**src/rtl/pc_pkg.sv**
```systemverilog
// Shared types and constants for the RV32I program-counter unit.
// Branch funct3 codes, the PC state machine encoding and the alignment mask helper.
package pc_pkg;

  localparam logic [2:0] BEQ  = 3'b000;
  localparam logic [2:0] BNE  = 3'b001;
  localparam logic [2:0] BLT  = 3'b100;
  localparam logic [2:0] BGE  = 3'b101;
  localparam logic [2:0] BLTU = 3'b110;
  localparam logic [2:0] BGEU = 3'b111;

  typedef enum logic [1:0] {
    BOOT = 2'd0,
    RUN  = 2'd1,
    TRAP = 2'd2
  } pc_state_t;

  // Low address bits that must be zero for a legal fetch target.
  function automatic logic [1:0] align_mask(input int ialign);
    if (ialign == 2) begin
      return 2'b01;
    end else begin
      return 2'b11;
    end
  endfunction

endpackage

```
**src/rtl/branch_cond_r32.sv**
```systemverilog
// Resolves an RV32I conditional branch from funct3 and the comparator flags.
// Purely combinational; reserved encodings 010/011 are never taken.
module branch_cond_r32
  import pc_pkg::*;
(
  input  logic [2:0] i_branch_type,
  input  logic       i_eq,
  input  logic       i_ne,
  input  logic       i_lt,
  input  logic       i_ltu,
  input  logic       i_ge,
  input  logic       i_geu,
  output logic       o_taken
);

  // Map funct3 onto the matching comparator flag.
  always_comb begin
    o_taken = 1'b0;
    case (i_branch_type)
      BEQ:     o_taken = i_eq;
      BNE:     o_taken = i_ne;
      BLT:     o_taken = i_lt;
      BGE:     o_taken = i_ge;
      BLTU:    o_taken = i_ltu;
      BGEU:    o_taken = i_geu;
      default: o_taken = 1'b0;
    endcase
  end

endmodule

```
**src/rtl/pc_unit_r32.sv**
```systemverilog
// Program counter with branch/jump redirect, fetch handshake, stall and
// misaligned-target trap; ProgAddr is the instruction fetch address.
module pc_unit_r32
  import pc_pkg::*;
#(
  parameter int              XLEN      = 32,
  parameter logic [XLEN-1:0] RESET_VEC = 32'h0000_0000,
  parameter logic [XLEN-1:0] TRAP_VEC  = 32'h0000_0100,
  parameter int              IALIGN    = 4
) (
  input  logic            clock,
  input  logic            reset,
  input  logic            BranchControl,
  input  logic [2:0]      PCBranchType,
  input  logic [XLEN-1:0] BranchOffset,
  input  logic            JumpControl,
  input  logic            JumpReg,
  input  logic [XLEN-1:0] JumpBase,
  input  logic            EQ,
  input  logic            NE,
  input  logic            LT,
  input  logic            LTU,
  input  logic            GE,
  input  logic            GEU,
  input  logic            Stall,
  input  logic            FetchReady,
  output logic [XLEN-1:0] ProgAddr,
  output logic            FetchValid,
  output logic [XLEN-1:0] LinkAddr,
  output logic            Trap,
  output logic [XLEN-1:0] TrapPC,
  output logic [XLEN-1:0] RetireCount
);

  localparam logic [1:0]      ALIGN_MASK  = align_mask(IALIGN);
  localparam logic [XLEN-1:0] INSTR_BYTES = XLEN'(4);
  localparam logic [XLEN-1:0] ONE         = XLEN'(1);

  pc_state_t       r_state;
  pc_state_t       w_state_nxt;
  logic [XLEN-1:0] r_pc;
  logic [XLEN-1:0] w_pc_nxt;
  logic [XLEN-1:0] r_trap_pc;
  logic [XLEN-1:0] w_trap_pc_nxt;
  logic [XLEN-1:0] r_retire;
  logic [XLEN-1:0] w_retire_nxt;

  logic            w_taken;
  logic            w_adv;
  logic            w_redirect;
  logic            w_misalign;
  logic [XLEN-1:0] w_tgt;
  logic [XLEN-1:0] w_jalr_sum;
  logic [XLEN-1:0] w_rel_sum;
  logic [XLEN-1:0] w_seq;

  branch_cond_r32 u_cond (
    .i_branch_type (PCBranchType),
    .i_eq          (EQ),
    .i_ne          (NE),
    .i_lt          (LT),
    .i_ltu         (LTU),
    .i_ge          (GE),
    .i_geu         (GEU),
    .o_taken       (w_taken)
  );

  assign ProgAddr    = r_pc;
  assign FetchValid  = (r_state == RUN);
  assign Trap        = (r_state == TRAP);
  assign TrapPC      = r_trap_pc;
  assign RetireCount = r_retire;
  assign LinkAddr    = r_pc + INSTR_BYTES;

  assign w_adv      = (r_state == RUN) && FetchValid && FetchReady && !Stall;
  assign w_jalr_sum = JumpBase + BranchOffset;
  assign w_rel_sum  = r_pc + BranchOffset;
  assign w_seq      = r_pc + INSTR_BYTES;

  // Target mux in priority order: JALR, JAL, taken branch, sequential.
  always_comb begin
    w_tgt      = w_seq;
    w_redirect = 1'b0;
    if (JumpControl && JumpReg) begin
      w_tgt      = w_jalr_sum & ~ONE;
      w_redirect = 1'b1;
    end else if (JumpControl) begin
      w_tgt      = w_rel_sum;
      w_redirect = 1'b1;
    end else if (BranchControl && w_taken) begin
      w_tgt      = w_rel_sum;
      w_redirect = 1'b1;
    end else begin
      w_tgt      = w_seq;
      w_redirect = 1'b0;
    end
  end

  // Only redirects can be misaligned; ProgAddr itself is always aligned.
  assign w_misalign = w_redirect && ((w_tgt[1:0] & ALIGN_MASK) != 2'b00);

  // Next-state, next-PC, trap capture and retire counting.
  always_comb begin
    w_state_nxt   = r_state;
    w_pc_nxt      = r_pc;
    w_trap_pc_nxt = r_trap_pc;
    w_retire_nxt  = r_retire;
    case (r_state)
      BOOT: begin
        w_state_nxt = RUN;
      end
      RUN: begin
        if (w_adv && w_misalign) begin
          w_trap_pc_nxt = r_pc;
          w_state_nxt   = TRAP;
        end else if (w_adv) begin
          w_pc_nxt     = w_tgt;
          w_retire_nxt = r_retire + ONE;
        end else begin
          w_state_nxt = RUN;
        end
      end
      TRAP: begin
        w_pc_nxt    = TRAP_VEC;
        w_state_nxt = RUN;
      end
      default: begin
        w_state_nxt = BOOT;
        w_pc_nxt    = RESET_VEC;
      end
    endcase
  end

  // State and architectural registers.
  always_ff @(posedge clock or posedge reset) begin
    if (reset) begin
      r_state   <= BOOT;
      r_pc      <= RESET_VEC;
      r_trap_pc <= '0;
      r_retire  <= '0;
    end else begin
      r_state   <= w_state_nxt;
      r_pc      <= w_pc_nxt;
      r_trap_pc <= w_trap_pc_nxt;
      r_retire  <= w_retire_nxt;
    end
  end

endmodule

```
**config.mk**
```make
export PLATFORM = asap7
export DESIGN_NAME = pc_unit_r32
export DESIGN_NICKNAME = d
export VERILOG_FILES = /design/src/rtl/pc_pkg.sv /design/src/rtl/branch_cond_r32.sv /design/src/rtl/pc_unit_r32.sv
export SDC_FILE = /design/constraint.sdc
export NUM_CORES = 1
export LEC_CHECK = 0
export BUFFER_PORTS_ARGS = -buffer_cell BUFx2_ASAP7_75t_R
export CORE_UTILIZATION = 58
export CORNER = BC
export CTS_CLUSTER_SIZE = 16
export DETAILED_ROUTE_END_ITERATION = 10
export PLACE_DENSITY = 0.91
export SLEW_MARGIN = 10
export SYNTH_ARGS = -nofsm -noshare
export SYNTH_HDL_FRONTEND = slang
export SYNTH_HIERARCHICAL = 1
export SYNTH_MINIMUM_KEEP_SIZE = 0
export SYNTH_SLANG_ARGS = --single-unit
```
**constraint.sdc**
```tcl
# times in ps, capacitances in fF
create_clock -name clock -period 540 [get_ports clock]
set_input_delay 135 -clock clock [delete_from_list [all_inputs] [get_ports clock]]
set_output_delay 135 -clock clock [all_outputs]
set_load 5 [all_outputs]
```
==> summary.md, run 1 <==
| Metric | Value |
|---|---|
| Post-synthesis cell type count | 43 |
| Core footprint | 258 um2 |
| Num CTS Buffers | 9 |
| CTS max path bufs | 2 |
| Via count | 12.5k |
| Mapped Avg Cell Area | 0.127 um2 |
| Cell Count, Final, Fillers Out | 1587 |
| CP Max Fanout | 8 |
| H-tree depth | 3 |
| Pwr dens | 12000 nW/um2 |
| ANT nets after route | 0 |
| Largest net degree at the start of global routing | 54 |
| RSZ-0062 raised after global routing | no |
| Relative slew slack | 41.5% |
| Drt drc | 0 |
| Final Util | 67.5% |
| Max-Cap Viols | 0 |
| Crit end category | primary output |
| Sink Count | 98 |
| Req. time, crit path | 405 ps |
| Leading cell types in the layout, fill and taps excluded | BUFx2 (209), AND2x2 (125), INVx1 (124) |
| Critical path class | register to primary output |
| Filler cell count | 1369 |
| Post-DP Area | 172 um2 |
| R2r startpoint | ProgAddr[0] |
| Global routing M4 resource utilization | 3.60% |
| Root buffer cell | BUFx4 |
| WL M4 | 534 um |
| GRT Max-Usage Layer | M2 |
| CTS tree | done |
| Post-place setup slack | 36.2 ps |
| First-pass GRT wire length | 5.85 mm |
| Max Slew Vio Count | 0 |
| P_leak | 107 nW |
| Dpl hpwl | 3.11 mm |
| Vias in the first global route | 11.4k |
| Die area | 334 um2 |
| Clock latency on the worst-skew pair | 51 ps |
| Seq cells post-synth | 98 |
| ANT cells | 0 |
| Starting DRT DRC Count | 385 |
| Wire length per cell | 2.37 um |
| Most common cell after layout, fill and taps aside | BUFx2 |
| Data arrival, critical path | 368 ps |
| Hold Fails Final Rpt | 0 |
| Flop2flop setup slack | 128 ps |
| Via/cell ratio | 7.87 |
| Fin crit share | 93.1% |
| Synth Instances | 1211 |
| Worst min path class | register to register |
| GP Congestion | 0.625 |
| Status | completed |
| Ratio of cells with drive above 1 in the final layout | 49.6% |
| Measured slew at the worst slew-check pin | 187 ps |
| Most used DFF post-synth | DFFASRHQNx1 |
| Post-synthesis cell area | 154 um2 |
| Setup TNS | 0 ps |
| Setup Buffers After CTS | 0 |
| Routed WL | 3.77 mm |
| Tmin final | 503 ps |
| I/O Buffers | 209 |
| Gr usage total | 13.3% |
| Register area share after synthesis | 24.2% |
| Synth-to-Final Area Change | 13.4% |
| Hold_buf cts | 0 |
| Synth Warn # | 33 |
| Final setup fails | 0 |
| Io pins | 210 |
| Clk_skew | 4.77 ps |
| CP endpoint | LinkAddr[31] |
| Worst VDD drop | 5.68 mV |
| Power, Total | 2.10 mW |
| CP Launch Type | register |
| Worst hold slack | 43.0 ps |
| Post-CTS sizing | 0 |
| Grt M3 use | 27.5% |
| WL M2 | 1.25 mm |
| Reg2Reg Depth | 12 |
| Drt pass-1 iters | 4 |
| Starting Density | 59.6% |
| Grt ovf | 0 |
| F_max | 1.99 GHz |
| Ys async rst share | 100% |
| Clk slew on worst S/H paths | 24 ps |
| Placed cell count | 1571 |
| WL M3 | 1.82 mm |
| DIE HEIGHT | 18.3 um |
| CP startpoint | ProgAddr[3] |
| Design area | 174 um2 |
| Nets | 1546 |
| DIE WIDTH | 18.3 um |
| Worst r2r dst | RetireCount[31] |
| M2 GRT Util | 30.4% |
| Final WS setup | 37.4 ps |
| Min-Delay Path Depth | 2 |
| Row count | 59 |
-- sequential cells by signal (all words and copies together), names as in the netlist --
register,count
ProgAddr,32
RetireCount,32
TrapPC,32
r_state,2
-- where the power goes --
| part | internal [mW] | switching, mW | total (mW) |
|---|---|---|---|
| logic | 0.680 | 0.761 | 1.44 |
| clock network | 0.0629 | 0.105 | 0.168 |
| registers | 0.371 | 0.118 | 0.489 |
| total | 1.11 | 0.984 | 2.10 |
-- final cells by class --
cell class                      instances  area (um2)  area share, %
Tap cell                              118        3.44           1.97
Sequential cell                        98        37.1           21.3
Tie cell                               98        4.29           2.46
Inverter                              126        5.54           3.18
Timing Repair Buffer                  218        16.1           9.26
Multi-Input combinational cell        913         106           60.6
Clock buffer                           10        1.15          0.661
Clock inverter                          6        1.04          0.594
-- per-layer routing --
metal	up-vias	part of all wire, %
M6	2	0
M5	2	4.3
M4	180	14
M7	-	0.027
M2	6615	33
M3	1096	48
M1	4596	-
-- synthesized netlist by cell type, drive strengths merged, types with 4 or more instances --
cell	count	area [um2]
INV	126	5.51
AND2	125	10.9
XNOR2	109	17.5
DFFASRHQN	98	37.1
AO21	79	6.91
BUF	73	5.42
NAND2	64	5.60
OA21	60	6.12
XOR2	50	8.02
OR3	46	4.04
AND3	43	3.76
OR2	40	3.50
MAJ	38	4.99
OA211	33	3.85
NOR2	29	2.54
AO32	27	3.15
AO221	22	3.21
OR4	20	2.06
OAI21	18	2.10
AND4	17	1.74
AO211	13	3.03
AOI21	13	1.52
AO22	12	1.59
AOI211	9	1.57
AO31	7	1.63
OR5	7	0.816
AO222	6	1.05
OA22	5	0.729
OAI22	5	0.729
NAND3	4	0.642
OA31	4	0.875
-- worst min-delay path by stage --
stage | start | to | slack, ps
floorplan | ProgAddr[1] | ProgAddr[1] | 47
detailed placement | RetireCount[31] | RetireCount[31] | 43
finish | RetireCount[31] | RetireCount[31] | 43
global route | RetireCount[31] | RetireCount[31] | 46
global placement | RetireCount[31] | RetireCount[31] | 42
CTS | RetireCount[31] | RetireCount[31] | 43
-- logic make-up (layout without fill, tap and decap cells) --
logic type	count (synthesis)	count (layout)	share of synthesized area (%)
and+or+nand+nor	398	398	23.5
AOI/OAI and AO/OA	316	316	25.1
buffers and inverters	199	360	7.12
xor gates and xnor gates	159	159	16.6
DFF	98	98	24.2
adders and majority gates	40	40	3.51
other	1	98	0.0285
-- worst max-delay path, cell delays in order, from the launching register on --
cell	delay, ps
DFFASRHQNx1	65
OR4x1	48
OR4x2	47
OR3x1	38
OR5x1	44
OR3x1	29
XNOR2x1	19
BUFx2	21
Power figures use the tool's default switching activity.
==> run 2, diff against run 1 <==
- CORE_MARGIN: default -> 1
- CORE_UTILIZATION: 58 -> 40
- PLACE_DENSITY: 0.91 -> 0.7
- SYNTH_HIERARCHICAL: 1 -> default
- SYNTH_MINIMUM_KEEP_SIZE: 0 -> default
==> summary.md, run 2 <==
| Metric | Value |
|---|---|
| CTS max path bufs | 2 (unchanged) |
| Largest cells by area after synthesis | DFFASRHQNx1 (24%), XNOR2x2 (12%), AND2x2 (7.1%) |
| Clk_skew | 5.74 ps (+0.966 ps) |
| Req. time, crit path | 405 ps (about the same) |
| I/O Buffers | 209 (unchanged) |
| ANT nets after route | 0 (unchanged) |
| RSZ-0062 raised after global routing | no |
| ANT cells | 0 (unchanged) |
| Post-DP Area | 174 um2 (+1.1%) |
| Fin crit share | 92.7% (-0.42 points) |
| Sink Count | 98 (unchanged) |
| Area leader, netlist | DFFASRHQNx1 |
| Row count | 72 (+22%) |
| Reg2Reg Depth | 9 (-3) |
| Post-synthesis cell type count | 43 (unchanged) |
| Worst min path class | register to register |
| Synth Warn # | 1 (-97%) |
| Max Slew Vio Count | 0 (unchanged) |
| Ys async rst share | 100% (unchanged) |
| Clk slew on worst S/H paths | 28 ps (+4 ps) |
| Most frequent cells after synthesis | AND2x2 (125), INVx1 (124), AO21x1 (115), XNOR2x2 (112), DFFASRHQNx1 (98) |
| Seq cells post-synth | 98 (unchanged) |
| Setup TNS | 0 ps (unchanged) |
| F_max | 2.00 GHz (+0.46%) |
| Setup Buffers After CTS | 0 (unchanged) |
| Mapped Avg Cell Area | 0.127 um2 (-0.29%) |
| Max-Cap Viols | 0 (unchanged) |
| R2r startpoint | r_state[1] |
| WL M2 | 1.57 mm (+26%) |
| GP Congestion | 0.591 (-5.4%) |
| Crit path largest cell delay | 63 ps (-2 ps) |
| Starting Density | 40.5% (-19 points) |
| Routed WL | 4.26 mm (+13%) |
| Pwr dens | 12900 nW/um2 (+7.4%) |
| WL M4 | 476 um (-11%) |
| Worst VDD drop | 2.82 mV (-50%) |
| H-tree depth | 3 (unchanged) |
| Area share of the largest cell type after synthesis | 24.1% (-0.048 points) |
| Family with the most delay on the worst path | simple AND/OR/NAND/NOR gates |
| CP Launch Type | register |
| Die area | 467 um2 (+40%) |
| Crit end category | primary output |
| Tmin final | 500 ps (-2.28 ps) |
| Synth-to-Final Area Change | 14.8% |
| Ratio of cells with drive above 1 in the final layout | 48.9% (-0.74 points) |
| Crit path depth | 7 (unchanged) |
| Dpl hpwl | 3.33 mm (+7.0%) |
| Wire length per cell | 2.61 um (+10%) |
| Clock latency on the worst-skew pair | 55 ps (+5 ps) |
| Num CTS Buffers | 9 (unchanged) |
| Hold_sp | RetireCount[25] |
| Data arrival, critical path | 365 ps (-2 ps) |
| Core footprint | 380 um2 (+47%) |
| CTS tree | done |
| CP max stage cell | DFFASRHQNx1 |
| Gr usage total | 10.9% (-2.5 points) |
| Most common cell after layout, fill and taps aside | BUFx2 |
| DIE WIDTH | 21.6 um (+18%) |
| Drt pass-1 iters | 5 (+1) |
| Most used DFF post-synth | DFFASRHQNx1 |
| Min-Delay Path Depth | 1 (-1) |
| Nets | 1564 (+1.2%) |
| CP startpoint | ProgAddr[2] |
| Hold_buf cts | 0 (unchanged) |
| P_leak | 108 nW (+1.0%) |
| Starting DRT DRC Count | 311 (-19%) |
| Worst hold slack | 45.1 ps (+2.17 ps) |
| Register area share after synthesis | 24.1% (-0.048 points) |
| Synth Instances | 1217 (+0.50%) |
| Critical path class | register to primary output |
| First-pass GRT wire length | 6.31 mm (+7.9%) |
| Via/cell ratio | 7.83 (-0.54%) |
| Post-CTS sizing | 0 (unchanged) |
| Post-synthesis cell area | 154 um2 (+0.20%) |
| WL M3 | 2.08 mm (+15%) |
| Root buffer cell | BUFx4 |
| CP Max Fanout | 12 (+4) |
| Cell chain of the critical path | OR5x1 > OR3x1 > OR3x1 > OR3x2 > OR3x1 > XNOR2x1 > BUFx2 |
| Count leader, synth | AND2x2 |
| Hold Fails Final Rpt | 0 (unchanged) |
| Design area | 177 um2 (+1.4%) |
| Buf/Inv on CP | 1 (unchanged) |
| Vias in the first global route | 11.6k (+1.1%) |
| Drt drc | 0 (unchanged) |
| Largest net degree at the start of global routing | 52 (-3.7%) |
| Final setup fails | 0 (unchanged) |
| Most used cell, CP | OR3x1 |
| Leading cell types in the layout, fill and taps excluded | BUFx2 (209), AND2x2 (125), INVx1 (123) |
| Relative slew slack | 40.1% (-1.4 points) |
| Grt ovf | 0 (unchanged) |
| FF/Latch Area | 37.1 um2 (unchanged) |
| Via count | 12.8k (+2.2%) |
| DIE HEIGHT | 21.6 um (+18%) |
| Filler cell count | 2068 (+51%) |
| Io pins | 210 (unchanged) |
| Measured slew at the worst slew-check pin | 192 ps (+4.51 ps) |
| Multi-input gate area | 107 um2 (+1.2%) |
| Status | completed |
[run 2: cell type report]
| type | instances | area share, % |
|---|---|---|
| multi-input cells | 933 | 60.4 |
| flip-flops and latches | 98 | 21.0 |
| repair buffers | 218 | 9.13 |
| inverters | 124 | 3.08 |
| tie cells | 98 | 2.42 |
| well taps | 144 | 2.37 |
| clock inverters | 7 | 1.06 |
| clock buffers | 9 | 0.519 |
[run 2: final timing paths]
| check | to | slack, ps |
|---|---|---|
| setup / recovery | LinkAddr[31] | 40 |
| hold / removal | RetireCount[25] | 45 |
| setup reg to reg | RetireCount[30] | 142 |
| hold reg to reg | RetireCount[25] | 45 |
| max in group asynchronous | TrapPC[14] | 316 |
| min in group asynchronous | TrapPC[0] | 107 |
[run 2: cells by family (layout without fill, tap and decap cells)]
| family | Yosys count | after routing | synth area share (%) |
|---|---|---|---|
| and+or+nand+nor | 387 | 387 | 22.8 |
| AOI/OAI and AO/OA | 352 | 352 | 26.9 |
| buffers and inverters | 185 | 358 | 6.48 |
| xor gates and xnor gates | 161 | 161 | 16.8 |
| DFF | 98 | 98 | 24.1 |
| adders and majority gates | 33 | 33 | 2.91 |
| other | 1 | 98 | 0.0284 |
[run 2: through the flow]
stage / util, % / power (mW) / setup slack [ps] / instances
4_1_cts: 46.5 / 2.29 / 39.3 / 1631
3_3_place_gp: 45.8 / 2.10 / 109 / 1615
5_1_grt: 46.5 / 2.36 / 26.1 / 1631
6_report: 46.5 / 2.29 / 39.6 / 1631
2_1_floorplan: - / 1.82 / 156 / 1314
3_5_place_dp: 45.8 / 2.11 / 103 / 1615
[run 2: where the power goes]
group | internal, mW | leakage [nW] | total (mW) | switching [mW]
registers | 0.378 | 11.1 | 0.465 | 0.0863
logic | 0.778 | 95.4 | 1.64 | 0.863
clock network | 0.0556 | 1.46 | 0.180 | 0.124
[run 2: routing by layer]
layer | vias to the layer above | GRT usage [%]
M5 | 2 | 2.38
M3 | 862 | 22.2
M1 | 4683 | -
M2 | 7072 | 24.6
M6 | 0 | 0
M4 | 149 | 3.62
M7 | - | 0
==> run 3, diff against run 2 <==
- PLACE_DENSITY: 0.7 -> default
- SKIP_LAST_GASP: default -> 1
==> summary.md, run 3 (synthesized netlist as in run 2, its figures left out) <==
| Metric | Value |
|---|---|
| Tmin final | 503 ps (+2.62 ps) |
| Hold_buf cts | 0 (unchanged) |
| Sink Count | 98 (unchanged) |
| Status | completed |
| Relative slew slack | 22.0% (-18 points) |
| Routed WL | 4.33 mm (+1.7%) |
| P_leak | 108 nW (-0.12%) |
| ANT nets after route | 0 (unchanged) |
| Synth-to-Final Area Change | 14.7% |
| Most common cell after layout, fill and taps aside | BUFx2 |
| Crit end category | primary output |
| Critical path class | register to primary output |
| Pwr dens | 12900 nW/um2 (+0.18%) |
| Grt ovf | 0 (unchanged) |
| CTS tree | done |
| Leading cell types in the layout, fill and taps excluded | BUFx2 (209), AND2x2 (125), INVx1 (123) |
| Measured slew at the worst slew-check pin | 250 ps (+57.9 ps) |
| DIE HEIGHT | 21.6 um (unchanged) |
| Starting DRT DRC Count | 282 (-9.3%) |
| Gr usage total | 11.0% (+0.15 points) |
| Root buffer cell | BUFx4 |
| Setup TNS | 0 ps (unchanged) |
| Drt drc | 0 (unchanged) |
| Final setup fails | 0 (unchanged) |
| Design area | 177 um2 (-0.12%) |
| Nets | 1564 (unchanged) |
| Max-Cap Viols | 0 (unchanged) |
| Row count | 72 (unchanged) |
| Vias in the first global route | 11.3k (-2.3%) |
| Worst min path class | register to register |
| Clk_skew | 6.36 ps (+0.626 ps) |
| Starting Density | 40.5% (unchanged) |
| Num CTS Buffers | 9 (unchanged) |
| Worst VDD drop | 3.03 mV (+7.5%) |
| Largest net degree at the start of global routing | 57 (+9.6%) |
| CTS max path bufs | 2 (unchanged) |
| Drt pass-1 iters | 4 (-1) |
| First-pass GRT wire length | 6.36 mm (+0.79%) |
| Fin crit share | 93.1% (+0.49 points) |
| Post-DP Area | 174 um2 (about the same) |
| I/O Buffers | 209 (unchanged) |
| ANT cells | 0 (unchanged) |
| Hold Fails Final Rpt | 0 (unchanged) |
| H-tree depth | 3 (unchanged) |
| Cell chain of the critical path | OR5x1 > OR3x1 > OR3x1 > OR3x2 > OR3x1 > XNOR2x1 > BUFx2 |
| Clock latency on the worst-skew pair | 55 ps (about the same) |
| DIE WIDTH | 21.6 um (unchanged) |
| Core footprint | 380 um2 (unchanged) |
| Setup Buffers After CTS | 0 (unchanged) |
| CP max stage cell | DFFASRHQNx1 |
| Data arrival, critical path | 368 ps (+3 ps) |
| Io pins | 210 (unchanged) |
| Max Slew Vio Count | 0 (unchanged) |
| Buf/Inv on CP | 1 (unchanged) |
| Post-CTS sizing | 0 (unchanged) |
| CP Launch Type | register |
| CP Max Fanout | 12 (unchanged) |
| Wire length per cell | 2.66 um (+1.7%) |
| Family with the most delay on the worst path | simple AND/OR/NAND/NOR gates |
| Cell Count, Final, Fillers Out | 1631 (unchanged) |
| Dpl hpwl | 3.40 mm (+2.1%) |
| RSZ-0062 raised after global routing | no |
| Via/cell ratio | 7.81 (-0.20%) |
| Req. time, crit path | 405 ps (about the same) |
| Most used cell, CP | OR3x1 |
| Ratio of cells with drive above 1 in the final layout | 48.9% (unchanged) |
| F_max | 1.99 GHz (-0.52%) |
| GP Congestion | 0.617 (+4.3%) |
| Die area | 467 um2 (unchanged) |
| Clk slew on worst S/H paths | 28 ps (about the same) |
| Placed cell count | 1615 (unchanged) |
| Via count | 12.7k (-0.20%) |
| Crit path largest cell delay | 64 ps (about the same) |
-- run 3: cell count changes in the layout (fill, tap and decap cells not counted), sizes merged --
cell     before  now
CKINVDC       5    4
INV         126  127
-- run 3: power breakdown --
group	total [mW]	leakage, nW	internal, mW	switching, mW
clock network	0.181	1.47	0.0561	0.125
logic	1.64	95.3	0.777	0.864
registers	0.465	11.1	0.379	0.0863
total	2.29	108	1.21	1.07
-- run 3: path summary, 6_finish.rpt --
check                                   to       startpoint  slack [ps]  cells past startpoint
setup / recovery              LinkAddr[31]      ProgAddr[2]          37                      7
hold / removal             RetireCount[25]  RetireCount[25]          45                      1
setup reg to reg           RetireCount[24]       r_state[1]         138                      9
hold reg to reg            RetireCount[25]  RetireCount[25]          45                      1
max in group asynchronous     ProgAddr[12]            reset         352                      3
min in group asynchronous        TrapPC[2]            reset         106                      2
-- run 3: layout make-up --
type                            instances  area (um2)
Timing Repair Buffer                  218        16.0
Inverter                              124        5.44
Clock inverter                          7        1.76
Sequential cell                        98        37.1
Fill cell                            2169         203
Tap cell                              144        4.20
Tie cell                               98        4.29
Clock buffer                            9       0.919
Multi-Input combinational cell        933         107
-- run 3: layer usage --
layer	vias to the layer above	wire (um)	global-route usage (%)
M1	4682	-	-
M4	143	377	2.80
M2	7211	1700	25.7
M7	-	0	0
M3	707	2130	22.7
M6	0	0	0
M5	0	124	2.17
-- run 3: metrics by stage --
stage | total power [mW] | hold WS (ps) | setup slack, ps | utilization (%)
2_1_floorplan | 1.82 | 40.6 | 156 | -
3_3_place_gp | 2.11 | 44.2 | 82.7 | 45.8
3_5_place_dp | 2.11 | 44.5 | 82.5 | 45.8
4_1_cts | 2.29 | 44.9 | 39.3 | 46.5
5_1_grt | 2.36 | 47.3 | 26.3 | 46.5
6_report | 2.29 | 44.7 | 37.0 | 46.5
